===== src/rtl/sequential_left_shifter.sv =====
// Multi-cycle signed arithmetic left shifter, one bit per clock, with overflow
// detection and optional saturation under a start/done handshake.
module sequential_left_shifter #(
    parameter int N        = 8,
    parameter int SW       = 3,
    parameter int SATURATE = 0
) (
    input  logic          clk,
    input  logic          rst,
    input  logic          start,
    input  logic [N-1:0]  input_data,
    input  logic [SW-1:0] shamt,
    output logic          busy,
    output logic          done,
    output logic [N-1:0]  shifted_result,
    output logic          overflow
);

    typedef enum logic [1:0] {IDLE, SHIFT, DONE} state_t;

    localparam logic [SW-1:0] CNT_ONE = SW'(1);
    localparam logic [N-1:0]  MAX_POS = {1'b0, {(N-1){1'b1}}};
    localparam logic [N-1:0]  MIN_NEG = {1'b1, {(N-1){1'b0}}};

    state_t        state;
    logic [N-1:0]  work_reg;
    logic          sign_reg;
    logic          ovf;
    logic [SW-1:0] cnt;

    logic [N-1:0]  work_next;
    logic          ovf_next;

    // The final shift step feeds the result registers directly, so outputs are
    // valid in the very cycle DONE is entered.
    assign work_next = {work_reg[N-2:0], 1'b0};
    assign ovf_next  = ovf | (work_reg[N-1] ^ work_reg[N-2]);

    function automatic logic [N-1:0] finalize(input logic [N-1:0] w,
                                              input logic         s,
                                              input logic         o);
        if (SATURATE != 0 && o)
            return s ? MIN_NEG : MAX_POS;
        return w;
    endfunction

    // NOTE: all state here uses non-blocking assignments so every register
    // samples pre-edge values; blocking would chain work_reg into ovf.
    always_ff @(posedge clk or posedge rst) begin
        if (rst) begin
            state          <= IDLE;
            work_reg       <= '0;
            sign_reg       <= 1'b0;
            ovf            <= 1'b0;
            cnt            <= '0;
            busy           <= 1'b0;
            done           <= 1'b0;
            shifted_result <= '0;
            overflow       <= 1'b0;
        end else begin
            case (state)
                IDLE: begin
                    done <= 1'b0;
                    if (start) begin
                        work_reg <= input_data;
                        sign_reg <= input_data[N-1];
                        ovf      <= 1'b0;
                        cnt      <= shamt;
                        busy     <= 1'b1;
                        if (shamt == '0) begin
                            state          <= DONE;
                            done           <= 1'b1;
                            shifted_result <= input_data;
                            overflow       <= 1'b0;
                        end else begin
                            state <= SHIFT;
                        end
                    end
                end
                SHIFT: begin
                    work_reg <= work_next;
                    ovf      <= ovf_next;
                    cnt      <= cnt - CNT_ONE;
                    if (cnt == CNT_ONE) begin
                        state          <= DONE;
                        done           <= 1'b1;
                        shifted_result <= finalize(work_next, sign_reg, ovf_next);
                        overflow       <= ovf_next;
                    end
                end
                DONE: begin
                    done  <= 1'b0;
                    busy  <= 1'b0;
                    state <= IDLE;
                end
                default: begin
                    done  <= 1'b0;
                    busy  <= 1'b0;
                    state <= IDLE;
                end
            endcase
        end
    end

endmodule

===== config.mk =====
export PLATFORM = asap7
export DESIGN_NAME = sequential_left_shifter
export DESIGN_NICKNAME = d
export VERILOG_FILES = /design/src/rtl/sequential_left_shifter.sv
export SDC_FILE = /design/constraint.sdc
export NUM_CORES = 1
export LEC_CHECK = 0
export BUFFER_PORTS_ARGS = -buffer_cell BUFx3_ASAP7_75t_R
export CORE_AREA = 1 1 7.8 8
export CORNER = TC
export DETAILED_ROUTE_END_ITERATION = 12
export DIE_AREA = 0 0 8.8 9
export GPL_TIMING_DRIVEN = 0
export PLACE_DENSITY = 0.68
export SYNTH_ARGS = -nofsm -noshare
export SYNTH_HDL_FRONTEND = slang
export SYNTH_SLANG_ARGS = --single-unit

===== constraint.sdc =====
# times in ps, capacitances in fF
create_clock -name clk -period 280 [get_ports clk]
set_clock_uncertainty 15 [all_clocks]
set_input_delay 42 -clock clk [delete_from_list [all_inputs] [get_ports clk]]
set_output_delay 42 -clock clk [all_outputs]
set_load 2 [all_outputs]

==> results, run 1 <==
- The mean instance size in the synthesized netlist is 0.141 um2.
- The clock network burns 7.8% of the power.
- The final RePlAce weighted congestion is 0.482.
- Dividing the detail-routed wire length by the instance count gives 1.53 um.
- The number of distinct standard cells referenced by the synthesized netlist is 29.
- For this block, the initial DRC count from the detailed router was 40.
- The largest net degree at the start of global routing is 26.
- The critical path goes through INVx2 > AND5x2 > NOR2x2 > BUFx6f > OAI21x1.
- The post-synthesis to final-layout area growth is 25.4%.
- The share of synthesized area in the top cell type comes to 47.8%.
- TritonCTS built the clock tree.
- In this run the standard cell core region covers 45.6 um2.
- Setup repair after global routing left no endpoint under its margin.
- The die covers 79.2 um2.
- The clock latency on the worst-skew pair is 50 ps.
- 25 I/O pins were placed.
- The fraction of power spent switching nets is 38.9%.
- The post-synthesis register bit count is 25.
- The summed instance area of the synthesized netlist is 19.8 um2.
- The count of final hold-check violations is 0.
- The fraction of synthesis flops using an asynchronous set or reset pin is 100%.
- The clock net in this run drives a total of 25 sinks.
- Once the clock tree was built, the setup fixing pass inserted 0 buffers.
- The worst setup path is of the flop to flop kind.
- From bottom edge to top edge, the die measures 9 um.
- In this run the number of H-tree levels came out at 1.
- For this run, the top clock speed supported by timing is 3860 MHz.
- After filler insertion, the fill cell instance count of the layout stands at 265.
- In this run the power density over the cells is 23700 nW/um2.
- The signal arrival time at the worst endpoint is 277 ps.
- The maximum root-to-sink buffer count is 2.
- M2 is the most crowded layer.
- The cell count after synthesis came out at 141.
- For this run, the number of Yosys warnings is 1.
- Before antenna repair, the detailed router went through 3 iterations.
- The final number of max-transition violations is 0.
- The clock period minus final worst setup slack is 259 ps.
- The run finished with clean final reports.
- Gates resized during post-CTS repair numbered 0.
- Measured against its own limit, the worst slew margin works out to 33.7%.
- On the critical path, the stage with the largest delay is an instance of DFFASRHQNx1.
- The share of power burned in registers is 35.2%.
- Dividing the detail-routed via count by the number of cells gives 5.73.
- The internal power of the cells totals 0.360 mW.
- The max-capacitance violation count is 0.
- In the final timing run, aggregate negative setup slack is 0 ps.
- The overall fraction of global-route tracks in use is 6.39%.
- The floorplan has 25 rows.
- The number of global-route vias before repair is 1379.
- The class of the tightest hold or removal check is primary input to flop.
- The design draws 0.589 mW.
- The first-pass GRT wire length is 634 um.
- The primary flip-flop cell chosen by synthesis mapping is DFFASRHQNx1.
- The effective utilization at floorplan is 43.6%.
- Ranked by instance count, the synthesized netlist is headed by 27 x INVx1, 25 x DFFASRHQNx1, 15 x OR3x1.
- The library cell occupying the most area in the post-synthesis netlist is DFFASRHQNx1.
- The peak supply drop is 3.76 mV.
- The final critical path takes up 92.6% of the cycle.
- The maximum fanout encountered on the critical timing path is 10.
- The M3 global-route usage is 12.8%.
- OpenSTA, run right after detailed placement, puts the worst setup slack at 27.1 ps.
- The final hold slack is 5.84 ps.
- The slew of the pin with the lowest slew margin is 212 ps.
- After global routing the overflow that remains totals 0.
- The number of port buffers is 24.
- The total CTS buffers is 3.
- The remaining design rule violation count is 0.
- The worst setup path is launched from a flop.
- On the worst path, the slowest cell contributes a delay of 83 ps.
- Combinational logic is responsible for 57.0% of the overall power.
- The routed layout has 1404 vias.
- After detailed routing, the total wire length is 376 um.
- The half-perimeter wire length after placement is 282 um.
- In the global route stage, M2 resource usage came out at 13.9%.
- The cell at the root of the clock tree is BUFx2.
- Across all register-to-register paths, the minimum setup slack is 21 ps.
- STA classifies the critical path endpoint as a flop.
- The final net count is 210.
- The number of antenna diodes in the final layout is 0.
- The clock-pin slew reported for the worst setup and hold paths after clock tree synthesis is 43 ps.
- Ranked by total cell area, the synthesized netlist is headed by DFFASRHQNx1 48%, OR3x1 6.6%, INVx1 6.0%.
- The post-synthesis sequential area ratio is 47.8%.
- The number of antenna-violating nets in the routed design is 0.
- The total of endpoints with negative setup slack in the final report is 0.
- The global routing usage on M4 is 1.72%.
- Across all setup checks in the final design, the least slack found is 20.7 ps.
- The leakage power total is 16.5 nW.
- The ratio of cells with drive above 1 in the final layout is 32.8%.
- The overall die width is 8.80 um.
- The net switching power of the design is 0.229 mW.
- STA puts the critical path data required time at 298 ps.
- The most frequent cell after synthesis is INVx1.
==> path summary, 6_finish.rpt <==
kind	cells past startpoint	from	endpoint
worst max-delay path	5	state[0]$_DFFE_PP0P_	shifted_result[4]$_DFFE_PP0P_
worst min-delay path	3	start	busy$_DFFE_PP0P_
worst min register to register	2	shifted_result[1]$_DFFE_PP0P_	shifted_result[1]$_DFFE_PP0P_
worst max register to register	5	state[0]$_DFFE_PP0P_	shifted_result[4]$_DFFE_PP0P_
min in group asynchronous	2	rst	shifted_result[0]$_DFFE_PP0P_
max in group asynchronous	2	rst	work_reg[2]$_DFFE_PP0P_
==> layer usage <==
metal  share of wire [%]  wire [um]
M4                   5.3         20
M2                    38        143
M3                    51        192
M6                     0          0
M7                     0          0
M5                   5.3         20
==> cell type report <==
class | count | area [um2] | area share (%)
Multi-Input combinational cell | 78 | 8.18 | 32.9
Inverter | 30 | 1.39 | 5.57
Tie cell | 25 | 1.09 | 4.39
Timing Repair Buffer | 26 | 2.25 | 9.02
Sequential cell | 25 | 9.48 | 38.1
Tap cell | 50 | 1.46 | 5.86
Buffer | 7 | 0.758 | 3.05
Clock buffer | 4 | 0.292 | 1.17
==> through the flow <==
stage                     instance area (um2)  util (%)  std cells
after detailed placement                 24.5      53.7        239
final                                    24.9      54.6        245
after CTS                                24.9      54.6        245
after floorplan                          20.9         -        165
after global routing                     24.9      54.6        245
after global placement                   24.5      53.7        239
==> power by group through the flow <==
stage	clock [mW]	combinational (mW)	sequential (mW)
after floorplan	0	0.273	0.207
after global placement	0	0.331	0.211
after detailed placement	0	0.336	0.212
after CTS	0.0471	0.337	0.208
after global routing	0.0499	0.353	0.212
final	0.0460	0.336	0.207
==> layout by cell type (no fill, tap or decap), types with 2 or more instances in the layout <==
master and instances:
AO32x1 3, AO21x1 6, TIEHIx1 25, DFFASRHQNx1 25
OAI21x1 6, NOR2x1 3, AND3x1 5, AO22x1 2
BUFx6f 3, INVx1 27, AOI21x1 7, OR3x1 15
BUFx2 8, OA21x2 8, NAND2x1 3, AND2x2 9
INVx2 2, BUFx3 26, AO221x1 2
==> logic make-up after synthesis <==
logic type             synth area share [%]
AND/OR/NAND/NOR                        19.6
AO/OA/AOI/OAI                          20.8
buffers and inverters                  10.8
flip-flops                             47.8
XOR/XNOR                              0.808
other                                 0.220
==> what timing repair did <==
item	4_1_cts	5_1_grt
hold endpoints to repair	3	0
setup endpoints to repair	0	0
hold buffers	2	0
==> worst max-delay path: cells and delay by family (launching register included) <==
| kind | cells | cell delay, ps |
|---|---|---|
| buffers and inverters | 2 | 54 |
| AND/OR/NAND/NOR | 2 | 72 |
| AO/OA/AOI/OAI | 1 | 14 |
| flip-flops | 1 | 83 |
Note: power is estimated with default switching activity, not from simulation.
==> inputs of run 2 (changes only) <==
BUFFER_PORTS_ARGS = -buffer_cell BUFx2_ASAP7_75t_R   (was -buffer_cell BUFx3_ASAP7_75t_R)
==> results, run 2 (same netlist as run 1, synthesis figures left out) <==
- The flow ran to the end, and the final reports show no timing, DRC or antenna violations.
- The critical path contains buffers and inverters numbering 2 combined.
- The top cell types in the final layout, fill and taps aside, are 32 x BUFx2, 27 x INVx1, 25 x DFFASRHQNx1, 25 x TIEHIx1, 15 x OR3x1.
- After clock tree synthesis, the clock-pin slew on the worst setup and hold paths is 43 ps.
- The nature of the critical path startpoint is a flop.
- The peak supply drop is 4.61 mV.
- The final worst-path cycle share is 91.8%.
- The leading cell type in the layout, fill and taps excluded is BUFx2.
- The slew of the pin with the lowest slew margin is 210 ps.
- Once the clock tree was built, the setup fixing pass inserted 0 buffers.
- The floorplan step set the die width to 8.80 um.
- The final design instance area without fill is 24.5 um2.
- The first detailed-routing pass took 3 iterations.
- The effective utilization at floorplan is 43.6%.
- For the worst setup path, the data required time is 298 ps.
- The fill cell instance count of the final layout is 259.
- The ratio of cells with drive above 1 in the final layout is 32.8%.
- The category of the most critical setup path is flop to flop.
- Static timing analysis puts the maximum clock frequency at 3890 MHz.
- For this design the static power due to leakage is 15.6 nW.
- Summed over all nets, wire length on M3 after detailed routing comes to 185 um.
- The count of final hold-check violations is 0.
- Of all nets on the critical path, the largest fanout is 10.
- The min-delay analysis places its worst path in the category primary input to flop.
- The length of routed M4 wiring is 27 um.
- The detail route stage leaves a number of antenna-violating nets equal to 0.
- STA classifies the critical path endpoint as a flop.
- The final number of max-transition violations is 0.
- The total CTS buffers is 3.
- In this run the number of H-tree levels came out at 1.
- The total area inside the core boundary comes to 45.6 um2.
- Summing over every cut layer, the via total after detailed routing is 1437.
- The normalized max-slew margin is 34.3%.
- The cell type of the slowest stage on the worst timing path is DFFASRHQNx1.
- The height of the die is 9 um.
- Setup repair after global routing left no endpoint under its margin.
- The repair_antennas step left the layout with diodes totalling 0.
- Data on the critical path arrives at its endpoint at 275 ps.
- In the final layout, flip-flops and latches occupy 9.48 um2.
- On the critical path the largest part of the delay comes from flip-flops.
- The worst slack at placement is 28.0 ps.
- The DRC marker count from the first detailed-route iteration is 43.
- For the worst-skew pair, the clock arrives at the later sink with an insertion delay of 50 ps.
- The first-pass GRT wire length is 606 um.
- Summed over all nets, the half-perimeter wirelength after detailed placement is 278 um.
- In the final design database the tool counted 210 nets.
- After global routing the overflow that remains totals 0.
- The die covers 79.2 um2.
- Power spread over the standard cell area amounts to 23600 nW/um2.
- After detailed routing, the wire length on M2 is 136 um.
- The setup slack of the critical path after layout is 22.9 ps.
- Entering global routing, the biggest net connects 26 pins.
- For the finished layout, the period the worst path requires is 257 ps.
- The cell at the root of the clock tree is BUFx2.
- In this run the core area contains 25 standard-cell rows.
- The total length of routed wires is 368 um.
- The final RePlAce weighted congestion is 0.483.
- From synthesis to final layout, the design area changed by 23.7%.
- The total of endpoints with negative setup slack in the final report is 0.
- TritonCTS built the clock tree.
- During I/O placement, the number of pins put on the boundary was 25.
- The number of global-route vias before repair is 1326.
- Once the clock tree was built, the resizer swapped 0 gates to a different size.
- The critical path goes through INVx2 > AND5x2 > NOR2x2 > BUFx6f > OAI21x1.
- The clock drives 25 sinks.
- Input and output buffers added on the ports amount to 24.
- The max-capacitance violation count is 0.
- The mean routed wirelength per cell is 1.50 um.
- In the routed layout, each cell is associated on average with a via count of 5.87.
- The area taken by multi-input logic gates is 8.18 um2.
- The longest individual stage delay on the worst path is 83 ps.
- Summing all placed instances gives a cell area of 24.1 um2.
- The final total power is 0.580 mW.
- Counting along the longest clock path gives a buffer depth of 2.
- Global routing used 6.08% of the available tracks.
- For this run, design rule violations remaining after detail routing come to 0.
- In the final timing run, aggregate negative setup slack is 0 ps.
- The uppermost signal routing layer after detailed routing is M5.
## run 2: cell type report
| cell class | instances | area share (%) |
|---|---|---|
| Buffer | 7 | 3.09 |
| Clock buffer | 4 | 1.19 |
| Inverter | 30 | 5.64 |
| Multi-Input combinational cell | 78 | 33.3 |
| Sequential cell | 25 | 38.6 |
| Tap cell | 50 | 5.94 |
| Tie cell | 25 | 4.46 |
| Timing Repair Buffer | 26 | 7.72 |
## run 2: metal layers
metal	global-route usage, %	vias up
M3	12.6	77
M4	1.61	17
M6	0	0
M1	-	543
M2	12.9	800
M7	0	-
M5	2.59	0
## run 2: worst paths after layout
kind / cells after the start / start / slack (ps) / end
max in group asynchronous: 2 / rst / 191 / busy$_DFFE_PP0P_
worst min register to register: 2 / shifted_result[1]$_DFFE_PP0P_ / 51 / shifted_result[1]$_DFFE_PP0P_
worst max-delay path: 5 / state[0]$_DFFE_PP0P_ / 23 / shifted_result[1]$_DFFE_PP0P_
worst max register to register: 5 / state[0]$_DFFE_PP0P_ / 23 / shifted_result[1]$_DFFE_PP0P_
worst min-delay path: 4 / input_data[4] / 7 / shifted_result[4]$_DFFE_PP0P_
min in group asynchronous: 2 / rst / 22 / work_reg[7]$_DFFE_PP0P_
## run 2: repair_timing
item | CTS | global route
endpoints found under the setup margin | 0 | 0
hold buffers | 2 | 0
hold endpoints to repair | 3 | 0
## run 2: where the power goes
group / internal [mW] / switching, mW / leakage [nW]
registers: 0.177 / 0.0305 / 4.32
logic: 0.159 / 0.166 / 11.0
clock network: 0.0147 / 0.0321 / 0.273
## run 2: worst reg2reg max path, stage delays in order (launching register included)
cell         delay [ps]
DFFASRHQNx1          83
INVx2                29
AND5x2               53
NOR2x2               20
BUFx6f               26
OAI21x1              15
## run 2: metrics by stage
stage / util, % / cells / hold slack, ps
after global placement: 52.9 / 239 / 52.4
after global routing: 53.9 / 245 / 5.93
final: 53.9 / 245 / 6.97
after floorplan: - / 165 / 37.9
after CTS: 53.9 / 245 / 6.72
after detailed placement: 52.9 / 239 / 53.2
==> inputs of run 3 (changes only) <==
ABC_AREA = 1   (was default)
CORE_AREA = 1 1 8 8.2   (was 1 1 7.8 8)
DIE_AREA = 0 0 9 9.2   (was 0 0 8.8 9)
==> results, run 3 <==
- Synthesis produced a netlist whose cell count is 145.
- Detailed routing placed a total of 196 um of wire on M3.
- The ratio of cells with drive above 1 in the final layout is 23.5%.
- After synthesis, the largest area contributor takes up 44.8% of total cell area.
- The instance area at placement is 25.5 um2.
- Fill cells in the final layout number 267.
- The detailed router finished its first iteration with 6 violations.
- The peak supply drop is 5.36 mV.
- For this run, the number of Yosys warnings is 1.
- Of the total synthesized cell area, the portion taken by XOR and XNOR cells is 0.758%.
- The clock-pin slew reported for the worst setup and hold paths after clock tree synthesis is 43 ps.
- The mean number of vias per cell is 5.80.
- The clock reaches the later pin of the worst-skew pair after 50 ps.
- The final total power is 0.631 mW.
- The final worst-path cycle share is 95.8%.
- Counting flops and latches in the post-synthesis netlist gives 25.
- The total of endpoints with negative setup slack in the final report is 0.
- For the worst setup path, the data required time is 298 ps.
- The I/O pin total is 25.
- The remaining design rule violation count is 0.
- In this run the critical register-to-register path is launched from state[1]$_DFFE_PP0P_.
- Once detail routing completed, the nets flagged for antenna violations numbered 0.
- For this design, the slowest cell found on the critical path is DFFASRHQNx1.
- Setup repair after global routing left no endpoint under its margin.
- The first-pass GRT wire length is 637 um.
- Traced cell by cell, the critical path runs through BUFx6f > INVx5 > NOR2x2 > OAI21x1 > INVx2 > BUFx3 > OAI21x1 > NAND2x1.
- After detailed routing, the wire length on M2 is 150 um.
- In this run the cell area of the synthesized design comes to 21.2 um2.
- Based on the critical path, the design can be clocked at up to 3730 MHz.
- The worst setup path is captured at a flop.
- The height of the die is 9.20 um.
- Together, buffers and inverters on the worst path number 4.
- Max-cap violations in this run came to 0.
- In this run switching power makes up 47.9% of total power.
- The class of the tightest hold or removal check is primary input to flop.
- The compound-cell area share of the yosys netlist is 23.3%.
- The length of routed M4 wiring is 34 um.
- Routability-driven placement finished with a final weighted congestion of 0.491.
- Of the total power, the clock network draws 7.3%.
- The final number of max-transition violations is 0.
- After synthesis, the most frequently instantiated cells are 27 x OAI21x1, 25 x DFFASRHQNx1, 17 x INVx1.
- The number of distinct standard cells referenced by the synthesized netlist is 24.
- The library cell occupying the most area in the post-synthesis netlist is DFFASRHQNx1.
- For this run, the total global-route usage over all layers was measured as 6.03%.
- The signal arrival time at the worst endpoint is 286 ps.
- The antenna cell count is 0.
- The maximum root-to-sink buffer count is 2.
- The start point of the worst min-delay path is input_data[2].
- The total global routing overflow is 0.
- The most frequent cell after synthesis is OAI21x1.
- The iteration count of the initial detailed-routing pass is 3.
- In the synthesized netlist the dominant register cell turns out to be DFFASRHQNx1.
- The area of the die is 82.8 um2.
- The slew of the pin with the lowest slew margin is 216 ps.
- In this run, the combinational gates consume 60.0% of the power.
- The flow ran to the end, and the final reports show no timing, DRC or antenna violations.
- After detailed routing, the average wire length per cell comes to 1.59 um.
- The internal portion of the total power is 0.329 mW.
- Buffers placed on the I/O ports in this run total 24.
- The number of setup buffers added after CTS is 0.
- The count of standard-cell rows is 26.
- The worst setup path is launched from a flop.
- The worst pin sits at a relative slew slack of 32.4%.
- The net count of the finished layout is 215.
- In this run the clock root is driven by a BUFx2.
- The endpoint of the worst register-to-register path is shifted_result[3]$_DFFE_PP0P_.
- In the layout the commonest cells are 32 x BUFx2, 28 x OAI21x1, 25 x DFFASRHQNx1, 25 x TIEHIx1, 17 x INVx1.
- The longest individual stage delay on the worst path is 66 ps.
- Ranked by total cell area, the synthesized netlist is headed by DFFASRHQNx1 45%, OAI21x1 15%, NAND3x1 6.8%.
- The synthesized netlist devotes 22.4% of its cell area to simple gates.
- The total core area is 48.9 um2.
- The dominant cell type by count on the critical path is OAI21x1.
- The kind of cell with the highest combined delay along the critical path is buffers and inverters.
- The finished cells cover 26.0 um2.
- The leakage power total is 15.3 nW.
- The share of the Yosys chip area taken by registers is 44.8%.
- The worst hold endpoint is work_reg[2]$_DFFE_PP0P_.
- In the synthesized netlist the async set-or-reset flop fraction comes to 100%.
- The maximum fanout encountered on the critical timing path is 10.
- The register-to-register setup slack is 12 ps.
- The clock period minus final worst setup slack is 268 ps.
- The net switching power of the design is 0.302 mW.
- The leading cell type in the layout, fill and taps excluded is BUFx2.
- The overall die width is 9 um.
- Measured in cells, the most critical reg-to-reg path has a length of 8.
- The number of global-route vias before repair is 1394.
- The CTS sink count is 25.
- The mean instance size in the synthesized netlist is 0.146 um2.
- The total length of routed wires is 400 um.
- Relative to the synthesized area, the layout overhead comes to 23.0%.
- The category of the most critical setup path is flop to flop.
- The uppermost signal routing layer after detailed routing is M5.
- The count of final hold-check violations is 0.
- Entering global routing, the biggest net connects 26 pins.
- The half-perimeter wire length after placement is 288 um.
- The adder and majority cell fraction of the synthesized area is 0%.
- The largest family of logic cells by synthesized area is compound AO/OA/AOI/OAI gates.
- In this run the number of H-tree levels came out at 1.
- Measured on the finished design, the core utilization comes to 53.2%.
- TritonCTS built the clock tree.
- Dividing total power by cell area gives a power density of 24200 nW/um2.
- The share of power burned in registers is 32.7%.
- For this configuration, the core starts out at a cell density of 43.3%.
- Summed over all failing endpoints, the final setup total negative slack is 0 ps.
- The total CTS buffers is 3.
- The instance count along the most critical hold path is 4.
- The routed via count is 1461.
==> run 3: cell count changes after synthesis, moves of 6 or more <==
| cell | previous run | this run |
|---|---|---|
| AND2x2 | 9 | 3 |
| AO21x1 | 6 | 13 |
| INVx1 | 27 | 17 |
| NAND2x1 | 3 | 13 |
| NAND3x1 | 0 | 9 |
| NOR2x1 | 3 | 11 |
| OA21x2 | 8 | 0 |
| OAI21x1 | 6 | 27 |
| OR3x1 | 15 | 1 |
==> run 3: cell families after synthesis <==
group | count (synthesis)
XOR/XNOR | 1
flip-flops | 25
AO/OA/AOI/OAI | 45
other | 1
buffers and inverters | 28
AND/OR/NAND/NOR | 45
==> run 3: worst max-delay path by stage <==
| stage | startpoint | to | slack [ps] | depth (start not counted) |
|---|---|---|---|---|
| CTS | state[0]$_DFFE_PP0P_ | shifted_result[0]$_DFFE_PP0P_ | 1 | 6 |
| global placement | state[0]$_DFFE_PP0P_ | shifted_result[0]$_DFFE_PP0P_ | 11 | 6 |
| global route | state[1]$_DFFE_PP0P_ | shifted_result[3]$_DFFE_PP0P_ | 4 | 8 |
| finish | state[1]$_DFFE_PP0P_ | shifted_result[3]$_DFFE_PP0P_ | 12 | 8 |
| detailed placement | state[0]$_DFFE_PP0P_ | shifted_result[2]$_DFFE_PP0P_ | 5 | 6 |
| floorplan | state[0]$_DFFE_PP0P_ | overflow$_DFFE_PP0P_ | 34 | 6 |
==> run 3: layer usage <==
layer | vias up | track usage, %
M1 | 556 | -
M2 | 826 | 13.8
M3 | 62 | 11.6
M4 | 17 | 1.79
M5 | 0 | 2.44
M6 | 0 | 0
M7 | - | 0
==> run 3: timing repair <==
| action | 4_1_cts | 5_1_grt |
|---|---|---|
| hold endpoints to repair | 2 | 0 |
| endpoints found under the setup margin | 0 | 9 |
| hold buffers | 2 | 0 |
| gates resized for setup | 0 | 0 |
==> run 3: cell type report <==
type	count	area [um2]	share of cell area, %
multi-input combinational	92	9.94	38.2
sequential	25	9.48	36.4
timing repair buffer	26	1.90	7.28
tap	52	1.52	5.83
tie	25	1.09	4.20
inverter	21	1.05	4.03
buffer	7	0.758	2.91
clock buffer	4	0.292	1.12
==> run 3: power groups by stage <==
| stage | Clock (mW) | Sequential (mW) | Combinational (mW) |
|---|---|---|---|
| floorplan | 0 | 0.207 | 0.317 |
| global placement | 0 | 0.209 | 0.370 |
| detailed placement | 0 | 0.211 | 0.375 |
| CTS | 0.0469 | 0.207 | 0.377 |
| global route | 0.0488 | 0.210 | 0.396 |
| finish | 0.0461 | 0.207 | 0.378 |
==> run 3: through the flow <==
stage	cells	setup WS, ps	hold WS [ps]
floorplan	169	34.3	33.7
global placement	245	11.4	49.9
detailed placement	245	5.34	52.2
CTS	251	1.40	6.77
global route	252	3.56	7.35
finish	252	11.8	7.28
==> run 3: worst min-delay path: cells and delay by family <==
family                 cells  cell delay [ps]
buffers and inverters      1               16
AOI/OAI and AO/OA          3               37
